**src/rtl/router_1xn_fifo_if.sv**
```systemverilog
// Packet-source and consumer-side signal bundle of the 1xN router.
// The router takes the slave modport; the source/consumers drive the master side.
interface router_1xn_fifo_if #(
  parameter int DW  = 8,
  parameter int NCH = 3
);
  logic              pkt_valid;
  logic [DW-1:0]     data_in;
  logic              busy;
  logic [NCH-1:0]    read_enb;
  logic [NCH*DW-1:0] data_out;
  logic [NCH-1:0]    vld_out;
  logic              err;
  logic              drop;
  logic [DW-1:0]     parity_calc;

  modport master (
    output pkt_valid, data_in, read_enb,
    input  busy, data_out, vld_out, err, drop, parity_calc
  );

  modport slave (
    input  pkt_valid, data_in, read_enb,
    output busy, data_out, vld_out, err, drop, parity_calc
  );
endinterface

```
**src/rtl/router_1xn_fifo.sv**
```systemverilog
// 1-to-NCH packet router with per-channel FIFOs and atomic packet commit.
// Words become readable only after the trailing parity word matches; otherwise they are rolled back.
module router_1xn_fifo #(
  parameter int DW     = 8,
  parameter int NCH    = 3,
  parameter int DEPTH  = 16,
  parameter int DEST_W = $clog2(NCH)
) (
  input  logic             clk_i,
  input  logic             resetn_i,
  router_1xn_fifo_if.slave bus
);
  localparam int AW = $clog2(DEPTH);
  // One extra wrap bit lets a full FIFO be told apart from an empty one.
  localparam int PW = AW + 1;

  typedef enum logic [1:0] {IDLE, LOAD, DROP} state_e;

  state_e            state_q, state_d;
  logic [DEST_W-1:0] dest_q, dest_d;
  logic [DW-1:0]     parity_q, parity_d;
  logic              err_q, err_d;
  logic              drop_q, drop_d;
  logic              dropLate_q, dropLate_d;

  logic [PW-1:0]     wrPtr_q     [NCH];
  logic [PW-1:0]     wrPtr_d     [NCH];
  logic [PW-1:0]     commitPtr_q [NCH];
  logic [PW-1:0]     commitPtr_d [NCH];
  logic [PW-1:0]     rdPtr_q     [NCH];
  logic [PW-1:0]     rdPtr_d     [NCH];
  logic [DW-1:0]     mem_q       [NCH][DEPTH];

  logic [NCH-1:0]    chFull;
  logic [NCH-1:0]    chOversize;
  logic [NCH-1:0]    chVld;
  logic [DEST_W-1:0] destIn;
  logic [DEST_W-1:0] wrCh;
  logic              destBad;
  logic              busy;
  logic              wrEn;
  logic              commitEn;
  logic              rollbackEn;

  assign destIn  = bus.data_in[DEST_W-1:0];
  assign destBad = int'(destIn) >= NCH;

  always_comb begin
    for (int i = 0; i < NCH; i++) begin
      chFull[i]     = (wrPtr_q[i] - rdPtr_q[i]) == PW'(DEPTH);
      chOversize[i] = (wrPtr_q[i] - commitPtr_q[i]) == PW'(DEPTH);
      chVld[i]      = commitPtr_q[i] != rdPtr_q[i];
    end
  end

  always_comb begin
    state_d    = state_q;
    dest_d     = dest_q;
    parity_d   = parity_q;
    err_d      = 1'b0;
    drop_d     = 1'b0;
    dropLate_d = dropLate_q;
    busy       = 1'b0;
    wrEn       = 1'b0;
    commitEn   = 1'b0;
    rollbackEn = 1'b0;
    wrCh       = dest_q;
    case (state_q)
      IDLE: begin
        wrCh = destIn;
        if (bus.pkt_valid) begin
          if (destBad) begin
            state_d    = DROP;
            dropLate_d = 1'b1;
          end else if (chFull[destIn]) begin
            busy = 1'b1;
          end else begin
            wrEn     = 1'b1;
            parity_d = bus.data_in;
            dest_d   = destIn;
            state_d  = LOAD;
          end
        end
      end
      LOAD: begin
        if (bus.pkt_valid) begin
          if (!chFull[dest_q]) begin
            wrEn     = 1'b1;
            parity_d = parity_q ^ bus.data_in;
          end else begin
            busy = 1'b1;
            // The packet alone fills the FIFO, so it can never be committed.
            if (chOversize[dest_q]) begin
              rollbackEn = 1'b1;
              drop_d     = 1'b1;
              dropLate_d = 1'b0;
              state_d    = DROP;
            end
          end
        end else begin
          if (bus.data_in == parity_q) begin
            commitEn = 1'b1;
          end else begin
            rollbackEn = 1'b1;
            err_d      = 1'b1;
          end
          state_d = IDLE;
        end
      end
      DROP: begin
        if (!bus.pkt_valid) begin
          drop_d     = dropLate_q;
          dropLate_d = 1'b0;
          state_d    = IDLE;
        end
      end
      default: state_d = IDLE;
    endcase
  end

  always_comb begin
    for (int i = 0; i < NCH; i++) begin
      wrPtr_d[i]     = wrPtr_q[i];
      commitPtr_d[i] = commitPtr_q[i];
      rdPtr_d[i]     = rdPtr_q[i];
      if (rollbackEn && dest_q == DEST_W'(i)) begin
        wrPtr_d[i] = commitPtr_q[i];
      end else if (wrEn && wrCh == DEST_W'(i)) begin
        wrPtr_d[i] = wrPtr_q[i] + PW'(1);
      end
      if (commitEn && dest_q == DEST_W'(i)) begin
        commitPtr_d[i] = wrPtr_q[i];
      end
      if (bus.read_enb[i] && chVld[i]) begin
        rdPtr_d[i] = rdPtr_q[i] + PW'(1);
      end
    end
  end

  always_ff @(posedge clk_i) begin
    if (!resetn_i) begin
      state_q    <= IDLE;
      dest_q     <= '0;
      parity_q   <= '0;
      err_q      <= 1'b0;
      drop_q     <= 1'b0;
      dropLate_q <= 1'b0;
      for (int i = 0; i < NCH; i++) begin
        wrPtr_q[i]     <= '0;
        commitPtr_q[i] <= '0;
        rdPtr_q[i]     <= '0;
      end
    end else begin
      state_q    <= state_d;
      dest_q     <= dest_d;
      parity_q   <= parity_d;
      err_q      <= err_d;
      drop_q     <= drop_d;
      dropLate_q <= dropLate_d;
      for (int i = 0; i < NCH; i++) begin
        wrPtr_q[i]     <= wrPtr_d[i];
        commitPtr_q[i] <= commitPtr_d[i];
        rdPtr_q[i]     <= rdPtr_d[i];
      end
    end
  end

  always_ff @(posedge clk_i) begin
    if (wrEn) begin
      mem_q[wrCh][wrPtr_q[wrCh][AW-1:0]] <= bus.data_in;
    end
  end

  for (genvar g = 0; g < NCH; g++) begin : gOut
    assign bus.data_out[g*DW +: DW] = mem_q[g][rdPtr_q[g][AW-1:0]];
  end

  assign bus.busy        = busy;
  assign bus.vld_out     = chVld;
  assign bus.err         = err_q;
  assign bus.drop        = drop_q;
  assign bus.parity_calc = parity_q;
endmodule

```
**src/flat_wrapper.sv**
```systemverilog
// flat-port wrapper written by rule: the top's interface ports become plain ports
module router_1xn_fifo_flat 
#(
  parameter int DW     = 8,
  parameter int NCH    = 3,
  parameter int DEPTH  = 16,
  parameter int DEST_W = $clog2(NCH)
)
  (clk_i, resetn_i, bus_pkt_valid, bus_data_in, bus_read_enb, bus_busy, bus_data_out, bus_vld_out, bus_err, bus_drop, bus_parity_calc);
  router_1xn_fifo_if #(.DW(DW), .NCH(NCH)) bus_i ();
  input  logic clk_i;
  input  logic resetn_i;
  input wire logic [$bits(bus_i.pkt_valid)-1:0] bus_pkt_valid;
  input wire logic [$bits(bus_i.data_in)-1:0] bus_data_in;
  input wire logic [$bits(bus_i.read_enb)-1:0] bus_read_enb;
  output wire logic [$bits(bus_i.busy)-1:0] bus_busy;
  output wire logic [$bits(bus_i.data_out)-1:0] bus_data_out;
  output wire logic [$bits(bus_i.vld_out)-1:0] bus_vld_out;
  output wire logic [$bits(bus_i.err)-1:0] bus_err;
  output wire logic [$bits(bus_i.drop)-1:0] bus_drop;
  output wire logic [$bits(bus_i.parity_calc)-1:0] bus_parity_calc;
  assign bus_i.pkt_valid = bus_pkt_valid;
  assign bus_i.data_in = bus_data_in;
  assign bus_i.read_enb = bus_read_enb;
  assign bus_busy = bus_i.busy;
  assign bus_data_out = bus_i.data_out;
  assign bus_vld_out = bus_i.vld_out;
  assign bus_err = bus_i.err;
  assign bus_drop = bus_i.drop;
  assign bus_parity_calc = bus_i.parity_calc;
  router_1xn_fifo #(.DW(DW), .NCH(NCH), .DEPTH(DEPTH), .DEST_W(DEST_W)) u_core (.clk_i(clk_i), .resetn_i(resetn_i), .bus(bus_i));
endmodule
```
**config.mk**
```make
export PLATFORM = ihp-sg13g2
export DESIGN_NAME = router_1xn_fifo_flat
export DESIGN_NICKNAME = d
export VERILOG_FILES = /design/src/rtl/router_1xn_fifo_if.sv /design/src/rtl/router_1xn_fifo.sv /design/src/flat_wrapper.sv
export SDC_FILE = /design/constraint.sdc
export NUM_CORES = 1
export LEC_CHECK = 0
export BUFFER_PORTS_ARGS = -buffer_cell sg13g2_buf_2
export CORE_MARGIN = 24
export CORE_UTILIZATION = 55
export CTS_BUF_LIST = sg13g2_buf_8
export CTS_CLUSTER_SIZE = 7
export DETAILED_ROUTE_END_ITERATION = 6
export PLACE_DENSITY = 0.74
export RECOVER_POWER = 50
export SLEW_MARGIN = 20
export SYNTH_ARGS = -nofsm -noshare
export SYNTH_HDL_FRONTEND = slang
export SYNTH_SLANG_ARGS = --single-unit
```
**constraint.sdc**
```tcl
create_clock -name clk_i -period 5.5 [get_ports clk_i]
set_clock_uncertainty 0.05 [all_clocks]
set_input_delay 0.55 -clock clk_i [delete_from_list [all_inputs] [get_ports clk_i]]
set_output_delay 0.55 -clock clk_i [all_outputs]
set_load 0.02 [all_outputs]
```
=== After elaboration in Yosys (flattened, before gate mapping) ===
Memory sizes are Yosys's and may differ from the RTL's.
Cells that the tools add are included.

* Reductions and logical operators: 23
* $mul: 0
* Add/subtract/negate cells: 12
* Mux-type cells: 87
* Div/mod/pow operators: 0
* Shifts and indexed selects: 0
* Bitwise operators: 18
* Magnitude comparators: 8
* Equality and inequality tests: 28

{| class="wikitable"
|+ Operator list
! kind !! number
|-
| $mux 128 || 1
|-
| $mux 5 || 21
|-
| $bmux 8 s4 || 3
|-
| $mux 8 || 12
|-
| $demux 8 s4 || 1
|-
| $mux 1 || 32
|-
| $add 5x1->5 const B || 6
|-
| $eq 5x5->1 const B || 6
|-
| $sub 5x5->5 || 6
|-
| $ge 5x5->1 const B || 4
|-
| $not 4->5 || 4
|-
| $mux 2 || 8
|-
| $pmux 8 s2 || 1
|-
| $ne 5x5->1 || 3
|-
| $logic_and 1x1->1 || 13
|-
| $ne 2x2->1 const B || 6
|-
| $ne 3x2->1 const B || 3
|-
| $or 1x1->1 || 9
|-
| $eq 8x8->1 || 1
|-
| $xor 8x8->8 || 1
|-
| $reduce_and 7->1 || 1
|-
| $bmux 1 s2 || 3
|-
| $eq 2x1->1 const B || 3
|-
| $eq 2x2->1 const B || 3
|-
| 15 further kinds || 25
|}

* RAM bits: 429
* Output and inout port bits: 38
* Memories: 4
* Input bits: 14
* ROM bits: 0
* Bits in latches: 0
* Bits in registers: 15
* Logic and storage cells: 186

{| class="wikitable"
|+ Memory list
! name !! words !! width !! read ports !! clocked after memory_dff !! wr ports !! RTL line !! source
|-
| u_core.mem_q || 3 || 128 || 3 || 0 || 1 || router_1xn_fifo.sv:32 || <nowiki>logic [DW-1:0] mem_q [NCH][DEPTH];</nowiki>
|-
| u_core.commitPtr_q || 3 || 5 || 3 || 0 || 3 || router_1xn_fifo.sv:28 || <nowiki>logic [PW-1:0] commitPtr_q [NCH];</nowiki>
|-
| u_core.rdPtr_q || 3 || 5 || 3 || 0 || 3 || router_1xn_fifo.sv:30 || <nowiki>logic [PW-1:0] rdPtr_q [NCH];</nowiki>
|-
| u_core.wrPtr_q || 3 || 5 || 4 || 0 || 3 || router_1xn_fifo.sv:26 || <nowiki>logic [PW-1:0] wrPtr_q [NCH];</nowiki>
|}

=== Longest topological paths before layout ===
Gate-level depths: netlist (run 1).

* Word-level depth: 12
* Gate-level depth with buffers: 14
* Depth with buffers taken out: 8

=== Worst setup path after synthesis (run 1) ===
Ideal clock, no wire load.

* Path kind: input to register
* From: input bus_data_in[1]
* To: memory u_core.mem_q[2][40] in the netlist's numbering
* Arrival: 1830 ps
* Setup slack: 3498 ps
* Stages: 12
* Setup time: 122 ps
* Required time: 5328 ps
* Path buffers: 5
* Cells stage by stage: buf_2 > mux2_2 > buf_8 > mux2_1 > a22oi_1 > buf_4 > nand2b_1 > or2_2 > buf_8 > nor3_2 > buf_4 > mux2_1

* Longest elaborated chain between the ends: 8
* Elaborated cells on any way between the ends: 17
* Those cells by class: order compare (3); mux (11); bitwise (1); reduce/logical (1); memory (1)

{| class="wikitable"
|+ Ends and longest elaborated chain
! element !! RTL line !! source
|-
| from (decl) || flat_wrapper.sv:14 || <nowiki>input wire logic [$bits(bus_i.data_in)-1:0] bus_data_in;</nowiki>
|-
| $mux 2 / $bmux 1 s2 (equally long branches) || router_1xn_fifo.sv:68, router_1xn_fifo.sv:75 ||
|-
| $mem_v2 3x5 / $mux 1 (equally long branches) || n/a ||
|-
| $not 4->5 (not written as such) / $mux 1 (equally long branches) || router_1xn_fifo.sv:170, router_1xn_fifo.sv:75 ||
|-
| $ge 5x5->1 (not written as such), or another cell as far along || router_1xn_fifo.sv:170 || <nowiki>mem_q[wrCh][wrPtr_q[wrCh][AW-1:0]] <= bus.data_in;</nowiki>
|-
| $logic_and 1x1->1 (not written as such) / $mux 1 (equally long branches) || router_1xn_fifo.sv:170, router_1xn_fifo.sv:71 ||
|-
| $mux 8 (not written as such) / $pmux 1 s2 (equally long branches) || router_1xn_fifo.sv:170, router_1xn_fifo.sv:68 ||
|-
| $demux 8 s4 / $mux 1 (equally long branches) || router_1xn_fifo.sv:170, router_1xn_fifo.sv:169 ||
|-
| $mux 128 (not written as such) || router_1xn_fifo.sv:170 ||
|-
| to (decl) || router_1xn_fifo.sv:32 ||
|}

Parallel ways exist; a longest one is shown, timed or not. The select of a mux whose other input is x is not followed.

==> results of run 1 <==
==> layer usage <==
metal,share of wire,vias up,global-route usage,wire (um)
Metal5,0.00075,-,0,51
Metal3,0.47,179,0.149,31700
Metal1,-,6654,-,-
Metal2,0.51,5958,0.203,34900
Metal4,0.020,9,0.00154,1360
==> critical path, delay by kind of cell (launching register included) <==
kind,cells,cell delay (ps)
buffers and inverters,5,1560
flip-flops,1,230
multiplexers,2,580
==> worst min path at each step <==
| stage | from | end | slack, ps | depth (start not counted) |
|---|---|---|---|---|
| after floorplan | u_core.mem_q[0][16] | u_core.mem_q[0][16] | 210 | 2 |
| after global placement | u_core.mem_q[0][16] | u_core.mem_q[0][16] | 230 | 2 |
| after detailed placement | u_core.mem_q[2][0] | u_core.mem_q[2][0] | 230 | 2 |
| after CTS | u_core.mem_q[0][16] | u_core.mem_q[0][16] | 250 | 2 |
| after global routing | u_core.mem_q[1][0] | u_core.mem_q[1][0] | 260 | 2 |
| final | u_core.mem_q[0][16] | u_core.mem_q[0][16] | 240 | 2 |
==> kinds of logic after synthesis <==
logic type      after synthesis
xor+xnor                     77
other cells                   1
buf+inv                     229
flops                       444
compound gates               86
mux                         515
simple gates                236
==> metrics by stage <==
stage / util / instances / cell area [sq um]
floorplan: - / 2031 / 43100
CTS: 0.619 / 2069 / 44100
global placement: 0.592 / 1987 / 42200
global route: 0.618 / 2069 / 44000
finish: 0.618 / 2069 / 44000
detailed placement: 0.592 / 1987 / 42200
==> sequential cells by signal, indices dropped and copies added (netlist names), 2 cells and up <==
name and flops:
u_core.rdPtr_q 15, u_core.mem_q 384, u_core.bus.parity_calc 8, u_core.commitPtr_q 15
u_core.wrPtr_q 15, u_core.state_q 2, u_core.dest_q 2
==> cell usage in the layout, fill, tap and decap left out, types with 18 or more instances in the layout <==
cell	instances
dfrbpq_1	444
tiehi	444
mux2_1	394
buf_1	143
mux4_1	120
buf_8	81
nor2_1	52
nand2_1	47
xor2_1	45
o21ai_1	42
nand3_1	37
xnor2_1	32
buf_2	32
nor3_1	29
a21oi_1	20
a22oi_1	18
==> report_power, final <==
part | internal [mW] | switching [mW] | total (mW)
Clock | 1.08 | 0.820 | 1.91
Sequential | 4.53 | 0.0496 | 4.58
Combinational | 0.226 | 0.234 | 0.460
==> final cells by class <==
cell class / count / area (sq um)
tie: 444 / 3220
fill: 3360 / 27200
timing repair buffer: 175 / 1330
clock buffer: 81 / 1910
multi-input combinational: 914 / 15800
clock inverter: 1 / 10.9
sequential: 444 / 21800
inverter: 10 / 54.4
==> metrics.txt, run 1 <==
# TYPE chip_impl_metric gauge
chip_impl_metric{name="die-height",unit="um"} 317
chip_impl_metric{name="grt_pass1_vias",unit=""} 13873
chip_impl_metric{name="cts.reportedPaths.clkPinSlew",unit="ps"} 30
chip_impl_metric{name="wl_per_instance",unit="um"} 32.9
chip_impl_info{name="tritoncts_clock_tree",value="built"} 1
chip_impl_metric{name="p_total",unit="mW"} 6.95
chip_impl_metric{name="core.rowCount",unit=""} 70
chip_impl_metric{name="post_syn_area_per_cell",unit="sq um"} 25.1
chip_impl_info{name="violated_checks",value="fanout limit"} 1
chip_impl_metric{name="gp_congestion",unit=""} 0.481
chip_impl_metric{name="finalCritPeriodShare",unit=""} 0.602
chip_impl_metric{name="postCtsResizedCells",unit=""} 0
chip_impl_metric{name="grt_start_max_net_pins",unit=""} 17
chip_impl_metric{name="maxSlewViolCount",unit=""} 0
chip_impl_info{name="critical_path.cell_chain",value="buf_1 -> buf_1 -> buf_1 -> buf_1 -> mux4_1 -> mux4_1 -> buf_2"} 1
chip_impl_info{name="timing.critical_path.mode_cell",value="buf_1"} 1
chip_impl_metric{name="ys_ff_latch",unit=""} 444
chip_impl_info{name="setup.worst_path.end",value="bus_data_out[2]"} 1
chip_impl_metric{name="synth.distinct_cells",unit=""} 37
chip_impl_metric{name="final_hold_viol_count",unit=""} 0
chip_impl_metric{name="yosysSeqAreaShare",unit=""} 0.545
chip_impl_info{name="synth_comb_area_leader",value="multiplexers"} 1
chip_impl_info{name="rsz_0062_raised_after_global_routing",value="no"} 1
chip_impl_metric{name="synth-xor-area-share",unit=""} 0.0280
chip_impl_metric{name="routed_wirelength",unit="mm"} 68.1
chip_impl_metric{name="cap_violations",unit=""} 0
chip_impl_metric{name="post-cts-setup-buffers",unit=""} 0
chip_impl_info{name="ys.flop_type",value="dfrbpq_1"} 1
chip_impl_metric{name="antenna-diode-count",unit=""} 0
chip_impl_metric{name="worst_stage_delay_on_the_critical_path",unit="ps"} 410
chip_impl_metric{name="drive_gt1_frac",unit=""} 0.0594
chip_impl_metric{name="insertion_delay_to_the_later_sink_of_the_worst_skew_pair",unit="ps"} 340
chip_impl_metric{name="initial_core_util",unit=""} 0.560
chip_impl_metric{name="vdd.ir_drop.worst",unit="V"} 0.00199
chip_impl_metric{name="drt_iter0_markers",unit=""} 543
chip_impl_info{name="r2r_end",value="u_core.mem_q[2][109]"} 1
chip_impl_metric{name="power.density_cell_area",unit="nW/um^2"} 158
chip_impl_metric{name="io_buf_count",unit=""} 51
chip_impl_metric{name="critical_path.max_fanout",unit=""} 8
chip_impl_metric{name="num_io_pins",unit=""} 52
chip_impl_metric{name="vias",unit=""} 12800
chip_impl_info{name="ctsRootBufferMaster",value="buf_8"} 1
chip_impl_metric{name="synth_largest_type_area_fraction",unit=""} 0.545
chip_impl_info{name="crit-reg2reg-launch",value="u_core.state_q[1]"} 1
chip_impl_metric{name="fin_crit",unit="ps"} 3310
chip_impl_info{name="synthTopCellsByCount",value="444 x dfrbpq_1, 393 x mux2_1, 120 x mux4_1"} 1
chip_impl_metric{name="fin_setup_tns",unit="ps"} 0
chip_impl_metric{name="ff2ff_setup_slack",unit="ps"} 2330
chip_impl_info{name="slowest_stage",value="buf_1"} 1
chip_impl_metric{name="synth.area.mux_share",unit=""} 0.294
chip_impl_metric{name="grt_antenna_before_repair",unit=""} 0
chip_impl_metric{name="grt.overflow.total",unit=""} 0
chip_impl_metric{name="design.final.nets",unit=""} 2084
chip_impl_info{name="synth_top_area_cell",value="dfrbpq_1"} 1
chip_impl_metric{name="cts_made_buffers",unit=""} 81
chip_impl_metric{name="maximum_level_of_the_cts_h_tree",unit=""} 4
chip_impl_metric{name="dp.final_hpwl",unit="mm"} 50.2
chip_impl_metric{name="slew_headroom",unit=""} 0.538
chip_impl_metric{name="synth-compound-area-share",unit=""} 0.0212
chip_impl_info{name="crit_path_end_kind",value="primary output"} 1
chip_impl_metric{name="setup_slack_placement",unit="ps"} 2220
chip_impl_metric{name="crit_path_arrival_time",unit="ps"} 2710
chip_impl_metric{name="synthSimpleGateAreaFrac",unit=""} 0.0527
chip_impl_info{name="yosys-top-cells-area",value="dfrbpq_1 54%, mux2_1 18%, mux4_1 11%"} 1
chip_impl_metric{name="area_growth_syn_to_layout",unit="%"} 10.3
chip_impl_metric{name="post_synth_instance_area",unit="sq um"} 39900
chip_impl_metric{name="global_route_wire_length_before_repair",unit="mm"} 103
chip_impl_metric{name="global_route.usage.total",unit=""} 0.0872
chip_impl_metric{name="number_of_iterations_in_the_first_detailed_routing_pass",unit=""} 5
chip_impl_metric{name="fmax",unit="MHz"} 302
chip_impl_metric{name="cts-hold-fix-buffers",unit=""} 0
chip_impl_metric{name="numClockSinks",unit=""} 444
chip_impl_metric{name="floorplan.die_area",unit="sq um"} 101000
chip_impl_info{name="critical_path_class",value="reg -> out"} 1
chip_impl_metric{name="static-leakage-power",unit="nW"} 1950
chip_impl_info{name="outcome",value="finished with violations"} 1
chip_impl_metric{name="die_x",unit="um"} 317
chip_impl_info{name="synthMostInstantiatedCell",value="dfrbpq_1"} 1
chip_impl_metric{name="fanout_violations",unit=""} 1
chip_impl_info{name="timing.critical_path.from_type",value="register"} 1
chip_impl_metric{name="timing.critical_path.required",unit="ps"} 4900
chip_impl_metric{name="floorplan.tapcells",unit=""} 0
chip_impl_metric{name="setup_viol",unit=""} 0
chip_impl_metric{name="instance_count_of_the_mapped_netlist",unit=""} 1588
chip_impl_metric{name="yosys_warnings",unit=""} 4
chip_impl_info{name="worst_hold_path_type",value="reg -> reg"} 1
chip_impl_metric{name="detail_route.vias_per_cell",unit=""} 6.19
chip_impl_metric{name="core_area",unit="sq um"} 71300
chip_impl_metric{name="route.detailed.drc",unit=""} 0
chip_impl_metric{name="max_slew.worst_pin.slew",unit="ps"} 1160
chip_impl_metric{name="fin_ws",unit="ps"} 2190
chip_impl_metric{name="worst-r2r-cell-count",unit=""} 10
chip_impl_metric{name="cts_max_path_buffers",unit=""} 3
chip_impl_metric{name="holdWs",unit="ps"} 242
chip_impl_info{name="timing.critical_path.from",value="u_core.rdPtr_q[0][0]"} 1
chip_impl_metric{name="ant_nets",unit=""} 0
Note: power is estimated with default switching activity, not from simulation.
==> run 2, diff against run 1 <==
--- a/config.mk
+++ b/config.mk
@@ -11,7 +11,7 @@
 export CTS_BUF_LIST = sg13g2_buf_8
 export CTS_CLUSTER_SIZE = 7
 export DETAILED_ROUTE_END_ITERATION = 6
-export PLACE_DENSITY = 0.74
+export PLACE_DENSITY = 0.77
 export RECOVER_POWER = 50
 export SLEW_MARGIN = 20
 export SYNTH_ARGS = -nofsm -noshare
==> constraint.sdc (replaced) <==
create_clock -name clk_i -period 2.8 [get_ports clk_i]
set_clock_uncertainty 0.05 [all_clocks]
set_input_delay 0.28 -clock clk_i [delete_from_list [all_inputs] [get_ports clk_i]]
set_output_delay 0.28 -clock clk_i [all_outputs]
set_load 0.02 [all_outputs]
==> run 2 against run 1 <==
The run still ends with fanout limit unresolved. Hold slack got worse by 100 ps. Clock power rose by 98%. Via count rose by 2.6%. Critical path depth fell by 1. Critical endpoint is now bus_data_out[0]. Largest power group unchanged.
==> metrics.txt, run 2 (synthesis gave the netlist of run 1 again) <==
# TYPE chip_impl_metric gauge
chip_impl_metric{name="gr-usage-metal4",unit=""} 0.000750
chip_impl_metric{name="gp_congestion",unit=""} 0.481
chip_impl_metric{name="floorplan.tapcells",unit=""} 0
chip_impl_metric{name="global_route.usage.total",unit=""} 0.0895
chip_impl_metric{name="post-route-cell-area",unit="sq um"} 44400
chip_impl_metric{name="die-height",unit="um"} 317
chip_impl_info{name="critical_path_class",value="reg -> out"} 1
chip_impl_metric{name="wl_per_instance",unit="um"} 33.1
chip_impl_metric{name="vias",unit=""} 13127
chip_impl_info{name="outcome",value="finished with violations"} 1
chip_impl_metric{name="core.rowCount",unit=""} 70
chip_impl_metric{name="routed_wirelength",unit="mm"} 69.9
chip_impl_metric{name="p_total",unit="mW"} 13.7
chip_impl_metric{name="fanout_violations",unit=""} 1
chip_impl_metric{name="static-leakage-power",unit="nW"} 1940
chip_impl_metric{name="final_hold_viol_count",unit=""} 0
chip_impl_metric{name="max_slew.worst_pin.slew",unit="ps"} 693
chip_impl_metric{name="globalRoutemetal2Util",unit=""} 0.211
chip_impl_metric{name="placedInstanceArea",unit="sq um"} 42500
chip_impl_info{name="gr-max-usage-layer",value="Metal2"} 1
chip_impl_metric{name="drt_iter0_markers",unit=""} 616
chip_impl_metric{name="num_io_pins",unit=""} 52
chip_impl_metric{name="dp.final_hpwl",unit="mm"} 50.9
chip_impl_info{name="rsz_0062_raised_after_global_routing",value="no"} 1
chip_impl_info{name="violated_checks",value="fanout limit"} 1
chip_impl_metric{name="finalCritPeriodShare",unit=""} 0.943
chip_impl_metric{name="grt_pass1_vias",unit=""} 14158
chip_impl_metric{name="floorplan.die_area",unit="sq um"} 101000
chip_impl_metric{name="io_buf_count",unit=""} 51
chip_impl_metric{name="setup_slack_placement",unit="ps"} 321
chip_impl_metric{name="cap_violations",unit=""} 0
chip_impl_metric{name="cts-hold-fix-buffers",unit=""} 0
chip_impl_metric{name="ant_nets",unit=""} 0
chip_impl_metric{name="fin_setup_tns",unit="ps"} 0
chip_impl_metric{name="critical_path.max_fanout",unit=""} 8
chip_impl_metric{name="numClockSinks",unit=""} 444
chip_impl_metric{name="insertion_delay_to_the_later_sink_of_the_worst_skew_pair",unit="ps"} 350
chip_impl_metric{name="post-cts-setup-buffers",unit=""} 0
chip_impl_metric{name="timing.critical_path.required",unit="ps"} 2470
chip_impl_metric{name="number_of_iterations_in_the_first_detailed_routing_pass",unit=""} 4
chip_impl_info{name="tritoncts_clock_tree",value="built"} 1
chip_impl_metric{name="grt_start_max_net_pins",unit=""} 17
chip_impl_info{name="worst_hold_path_type",value="in -> reg"} 1
chip_impl_metric{name="grt_antenna_before_repair",unit=""} 0
chip_impl_metric{name="area_growth_syn_to_layout",unit="%"} 11.2
chip_impl_metric{name="route.detailed.drc",unit=""} 0
chip_impl_metric{name="cts_max_path_buffers",unit=""} 3
chip_impl_metric{name="power.density_cell_area",unit="nW/um^2"} 309
chip_impl_metric{name="fmax",unit="MHz"} 379
chip_impl_metric{name="maxSlewViolCount",unit=""} 0
chip_impl_info{name="timing.critical_path.from_type",value="register"} 1
chip_impl_metric{name="initial_core_util",unit=""} 0.560
chip_impl_metric{name="cts_made_buffers",unit=""} 81
chip_impl_metric{name="die_x",unit="um"} 317
chip_impl_metric{name="fin_crit",unit="ps"} 2640
chip_impl_metric{name="slew_headroom",unit=""} 0.724
chip_impl_metric{name="largest_register_ff_count",unit=""} 384
chip_impl_metric{name="fin_ws",unit="ps"} 158
chip_impl_metric{name="n_fill_cell",unit=""} 3318
chip_impl_metric{name="groute.layer.metal3.usage",unit=""} 0.151
chip_impl_info{name="ctsRootBufferMaster",value="buf_8"} 1
chip_impl_metric{name="crit_path_arrival_time",unit="ps"} 2310
chip_impl_metric{name="design.final.nets",unit=""} 2125
chip_impl_metric{name="vdd.ir_drop.worst",unit="V"} 0.00734
chip_impl_metric{name="final_core_utilization",unit=""} 0.623
chip_impl_metric{name="grt.overflow.total",unit=""} 0
chip_impl_metric{name="core_area",unit="sq um"} 71300
chip_impl_info{name="crit_path_end_kind",value="primary output"} 1
chip_impl_metric{name="cts.reportedPaths.clkPinSlew",unit="ps"} 30
chip_impl_metric{name="detail_route.vias_per_cell",unit=""} 6.22
chip_impl_info{name="final_cell_mix",value="444 x dfrbpq_1, 444 x tiehi, 394 x mux2_1, 180 x buf_1, 120 x mux4_1"} 1
chip_impl_metric{name="drive_gt1_frac",unit=""} 0.0611
chip_impl_metric{name="antenna-diode-count",unit=""} 0
chip_impl_metric{name="maximum_level_of_the_cts_h_tree",unit=""} 4
chip_impl_metric{name="global_route_wire_length_before_repair",unit="mm"} 106
chip_impl_metric{name="setup_viol",unit=""} 0
==> run 2: changes by cell type in the layout (fill, tap and decap cells not counted), sizes merged <==
cell  previous run  this run
buf            256       298
==> run 2: power breakdown <==
group	internal [mW]	total [mW]	switching (mW)
sequential	8.91	9.00	0.0932
clock	2.15	3.79	1.63
combinational	0.441	0.912	0.470
total	11.5	13.7	2.19
==> run 2: worst paths after layout <==
path | startpoint | endpoint | slack [ps] | cells after the start
setup reg to reg | u_core.state_q[1] | u_core.mem_q[1][95] | 190 | 9
hold / removal | bus_read_enb[0] | u_core.rdPtr_q[0][0] | 140 | 4
hold reg to reg | u_core.mem_q[1][0] | u_core.mem_q[1][0] | 240 | 2
setup / recovery | u_core.rdPtr_q[0][0] | bus_data_out[0] | 160 | 6
==> run 2: worst max-delay path, stage by stage (launching register included) <==
cell and delay [ps]:
dfrbpq_1 210, buf_1 320, buf_1 380, buf_1 340, mux4_1 350, mux4_1 240, buf_2 120
==> run 2: timing repair <==
action,CTS,global route
hold endpoints to repair,0,0
endpoints found under the setup margin,0,10
resized for setup,0,4
==> run 2: final cells by class <==
class / count / area [sq um] / share of cell area
clock inverters: 1 / 5.44 / 0.000123
tie cells: 444 / 3220 / 0.0726
flip-flops and latches: 444 / 21800 / 0.490
inverters: 10 / 54.4 / 0.00123
clock buffers: 82 / 1930 / 0.0436
repair buffers: 216 / 1630 / 0.0368
multi-input cells: 914 / 15800 / 0.356
==> run 2: routing by layer <==
layer	up-vias	wire, um
Metal1	6749	-
Metal2	6166	36000
Metal3	199	32300
Metal4	13	1280
Metal5	-	315
==> run 2: stage by stage <==
| stage | hold WS, ps | instances |
|---|---|---|
| 6_report | 138 | 2111 |
| 3_3_place_gp | 225 | 2028 |
| 5_1_grt | 101 | 2111 |
| 3_5_place_dp | 230 | 2028 |
| 4_1_cts | 101 | 2111 |
| 2_1_floorplan | 212 | 2031 |
==> run 3, diff against run 2 <==
--- a/config.mk
+++ b/config.mk
@@ -11,6 +11,7 @@
 export CTS_BUF_LIST = sg13g2_buf_8
 export CTS_CLUSTER_SIZE = 7
 export DETAILED_ROUTE_END_ITERATION = 6
+export HOLD_SLACK_MARGIN = 0.06
 export PLACE_DENSITY = 0.77
 export RECOVER_POWER = 50
 export SLEW_MARGIN = 20
==> constraint.sdc (replaced) <==
create_clock -name clk_i -period 2.8 [get_ports clk_i]
set_clock_uncertainty 0.05 [all_clocks]
set_input_delay 0.28 -clock clk_i [delete_from_list [all_inputs] [get_ports clk_i]]
set_output_delay 0.28 -clock clk_i [all_outputs]
set_load 0.1 [all_outputs]
==> run 3 against run 2 <==
The run still ends with fanout limit unresolved. Sequential cell count did not move. Sequential share of layout area barely moved. Global-route usage barely moved. Critical path depth rose by 4. Core utilization barely moved. Non-clock buffer count fell by 5. Die area did not move. First-iteration DRC count fell by 9.7%. Fmax rose by 2.7%. Setup slack improved by 70 ps. Count of clock-buffer cells in the layout fell by 1. Largest cell class unchanged. Largest power group unchanged. Highest routed layer unchanged.
==> metrics.txt, run 3 (synthesis gave the netlist of run 1 again) <==
# TYPE chip_impl_metric gauge
chip_impl_info{name="outcome",value="finished with violations"} 1
chip_impl_info{name="violated_checks",value="fanout limit"} 1
chip_impl_metric{name="multiInputGateArea",unit="sq um"} 15800
chip_impl_metric{name="post-cts-setup-buffers",unit=""} 0
chip_impl_metric{name="n_fill_cell",unit=""} 3295
chip_impl_info{name="timing.critical_path.from_type",value="register"} 1
chip_impl_metric{name="num_io_pins",unit=""} 52
chip_impl_metric{name="whs_path_depth",unit=""} 2
chip_impl_info{name="worst_hold_path_type",value="in -> reg"} 1
chip_impl_metric{name="final_hold_viol_count",unit=""} 0
chip_impl_metric{name="area_growth_syn_to_layout",unit="%"} 11.1
chip_impl_metric{name="static-leakage-power",unit="nW"} 1940
chip_impl_metric{name="fanout_violations",unit=""} 1
chip_impl_metric{name="insertion_delay_to_the_later_sink_of_the_worst_skew_pair",unit="ps"} 350
chip_impl_metric{name="cts-hold-fix-buffers",unit=""} 0
chip_impl_metric{name="floorplan.die_area",unit="sq um"} 101000
chip_impl_info{name="min_from",value="bus_data_in[7]"} 1
chip_impl_metric{name="number_of_iterations_in_the_first_detailed_routing_pass",unit=""} 4
chip_impl_metric{name="cts.reportedPaths.clkPinSlew",unit="ps"} 30
chip_impl_metric{name="power.clock.fraction",unit=""} 0.268
chip_impl_metric{name="postCtsResizedCells",unit=""} 0
chip_impl_info{name="tritoncts_clock_tree",value="built"} 1
chip_impl_metric{name="drive_gt1_frac",unit=""} 0.0637
chip_impl_info{name="crit-reg2reg-launch",value="u_core.state_q[1]"} 1
chip_impl_metric{name="grt_start_max_net_pins",unit=""} 17
chip_impl_metric{name="die-height",unit="um"} 317
chip_impl_metric{name="timing.critical_path.required",unit="ps"} 2970
chip_impl_info{name="critical_path_class",value="reg -> reg"} 1
chip_impl_metric{name="cellInternalPower",unit="mW"} 11.5
chip_impl_info{name="final_cell_mix",value="444 x dfrbpq_1, 444 x tiehi, 394 x mux2_1, 171 x buf_1, 120 x mux4_1"} 1
chip_impl_metric{name="ant_nets",unit=""} 0
chip_impl_metric{name="wl_metal4",unit="mm"} 1.10
chip_impl_metric{name="largest_register_ff_count",unit=""} 384
chip_impl_metric{name="slew_headroom",unit=""} 0.768
chip_impl_metric{name="global_route.usage.total",unit=""} 0.0895
chip_impl_info{name="whs_endpoint",value="u_core.mem_q[0][79]"} 1
chip_impl_metric{name="gp_congestion",unit=""} 0.478
chip_impl_metric{name="ff2ff_setup_slack",unit="ps"} 230
chip_impl_info{name="ctsRootBufferMaster",value="buf_8"} 1
chip_impl_metric{name="critical_path.max_fanout",unit=""} 8
chip_impl_metric{name="global_route_wire_length_before_repair",unit="mm"} 106
chip_impl_metric{name="max_slew.worst_pin.slew",unit="ps"} 583
chip_impl_metric{name="net_switching_component_of_the_power",unit="mW"} 2.62
chip_impl_metric{name="fmax",unit="MHz"} 389
chip_impl_metric{name="worst-r2r-cell-count",unit=""} 10
chip_impl_metric{name="wl_per_instance",unit="um"} 33.0
chip_impl_metric{name="design.final.nets",unit=""} 2120
chip_impl_metric{name="final-seq-area",unit="sq um"} 21800
chip_impl_metric{name="crit_path_arrival_time",unit="ps"} 2740
chip_impl_metric{name="core.rowCount",unit=""} 70
chip_impl_metric{name="netSwitchingFraction",unit=""} 0.185
chip_impl_metric{name="routed_wirelength",unit="mm"} 69.4
chip_impl_metric{name="finalCritPeriodShare",unit=""} 0.919
chip_impl_metric{name="vias",unit=""} 12933
chip_impl_metric{name="combPwrFrac",unit=""} 0.094
chip_impl_metric{name="antenna-diode-count",unit=""} 0
chip_impl_metric{name="drt_iter0_markers",unit=""} 556
chip_impl_metric{name="fin_crit",unit="ps"} 2570
chip_impl_metric{name="setup_viol",unit=""} 0
chip_impl_metric{name="dp.final_hpwl",unit="mm"} 51.0
chip_impl_metric{name="cts_max_path_buffers",unit=""} 3
chip_impl_metric{name="detail_route.vias_per_cell",unit=""} 6.14
chip_impl_metric{name="core_area",unit="sq um"} 71300
chip_impl_metric{name="die_x",unit="um"} 317
chip_impl_metric{name="fin_setup_tns",unit="ps"} 0
chip_impl_metric{name="io_buf_count",unit=""} 51
chip_impl_metric{name="vdd.ir_drop.worst",unit="V"} 0.00325
chip_impl_metric{name="initial_core_util",unit=""} 0.560
chip_impl_metric{name="wirelength_metal2",unit="mm"} 35.7
chip_impl_metric{name="grt_antenna_before_repair",unit=""} 1
chip_impl_metric{name="route.metal3.wl",unit="mm"} 32.5
chip_impl_metric{name="route.detailed.drc",unit=""} 0
chip_impl_metric{name="maxSlewViolCount",unit=""} 0
chip_impl_info{name="rsz_0062_raised_after_global_routing",value="no"} 1
chip_impl_metric{name="setup_slack_placement",unit="ps"} 417
chip_impl_metric{name="sequentialPowerShare",unit=""} 0.638
chip_impl_metric{name="maximum_level_of_the_cts_h_tree",unit=""} 4
chip_impl_metric{name="grt_pass1_vias",unit=""} 14169
chip_impl_metric{name="numClockSinks",unit=""} 444
chip_impl_metric{name="power.density_cell_area",unit="nW/um^2"} 318
chip_impl_metric{name="grt.overflow.total",unit=""} 0
chip_impl_info{name="r2r_end",value="u_core.mem_q[2][91]"} 1
chip_impl_metric{name="cts_made_buffers",unit=""} 81
chip_impl_metric{name="cap_violations",unit=""} 0
chip_impl_info{name="crit_path_end_kind",value="register"} 1
chip_impl_metric{name="fin_ws",unit="ps"} 228
chip_impl_metric{name="floorplan.tapcells",unit=""} 0
[run 3: changes by cell type in the layout (fill, tap and decap cells not counted), moves of 2 or more]
cell / before / now
buf_1: 180 / 171
buf_2: 36 / 39
nor3_1: 30 / 28
nor3_2: 4 / 6
[run 3: layout make-up]
class / count / share of cell area
Sequential cell: 444 / 0.490
Timing Repair Buffer: 211 / 0.0363
Clock buffer: 81 / 0.0431
Inverter: 10 / 0.00123
Multi-Input combinational cell: 914 / 0.356
Tie cell: 444 / 0.0727
Clock inverter: 1 / 0.000245
[run 3: how the worst max path moves through the flow]
| stage | startpoint | endpoint |
|---|---|---|
| after global routing | u_core.state_q[1] | u_core.mem_q[2][92] |
| after global placement | bus_data_in[0] | u_core.mem_q[2][100] |
| after CTS | u_core.rdPtr_q[0][0] | bus_data_out[7] |
| final | u_core.state_q[1] | u_core.mem_q[2][91] |
| after detailed placement | bus_data_in[0] | u_core.mem_q[2][66] |
| after floorplan | bus_data_in[0] | bus_busy |
[run 3: routing by layer]
metal / track usage / share of wire / up-vias
Metal4: 0.000417 / 0.016 / 4
Metal5: 0 / 0.00085 / -
Metal3: 0.153 / 0.47 / 178
Metal2: 0.210 / 0.51 / 6026
Metal1: - / - / 6725
[run 3: through the flow]
step / instance area, sq um / cells / hold slack (ps) / power [mW] / util
after detailed placement: 42500 / 2023 / 233 / 10.4 / 0.596
after CTS: 44400 / 2105 / 108 / 14.1 / 0.623
final: 44300 / 2105 / 146 / 14.1 / 0.622
after global placement: 42500 / 2023 / 224 / 10.4 / 0.596
after global routing: 44300 / 2105 / 109 / 14.5 / 0.622
after floorplan: 43100 / 2031 / 212 / 10.1 / -
[run 3: power groups by stage]
stage          registers, mW  logic (mW)  clock network [mW]
2_1_floorplan           9.07        1.07                   0
3_3_place_gp            9.07        1.32                   0
3_5_place_dp            9.08        1.33                   0
4_1_cts                 9.00        1.34                3.79
5_1_grt                 9.01        1.42                4.03
6_report                9.00        1.33                3.78
[run 3: critical path, cell delays in order, from the launching register on]
cell	delay (ps)
dfrbpq_1	240
nor2_1	210
mux2_1	270
buf_1	140
mux2_1	170
a22oi_1	160
nand2_1	320
nor2_1	270
nand3_1	130
buf_1	270
mux2_1	200
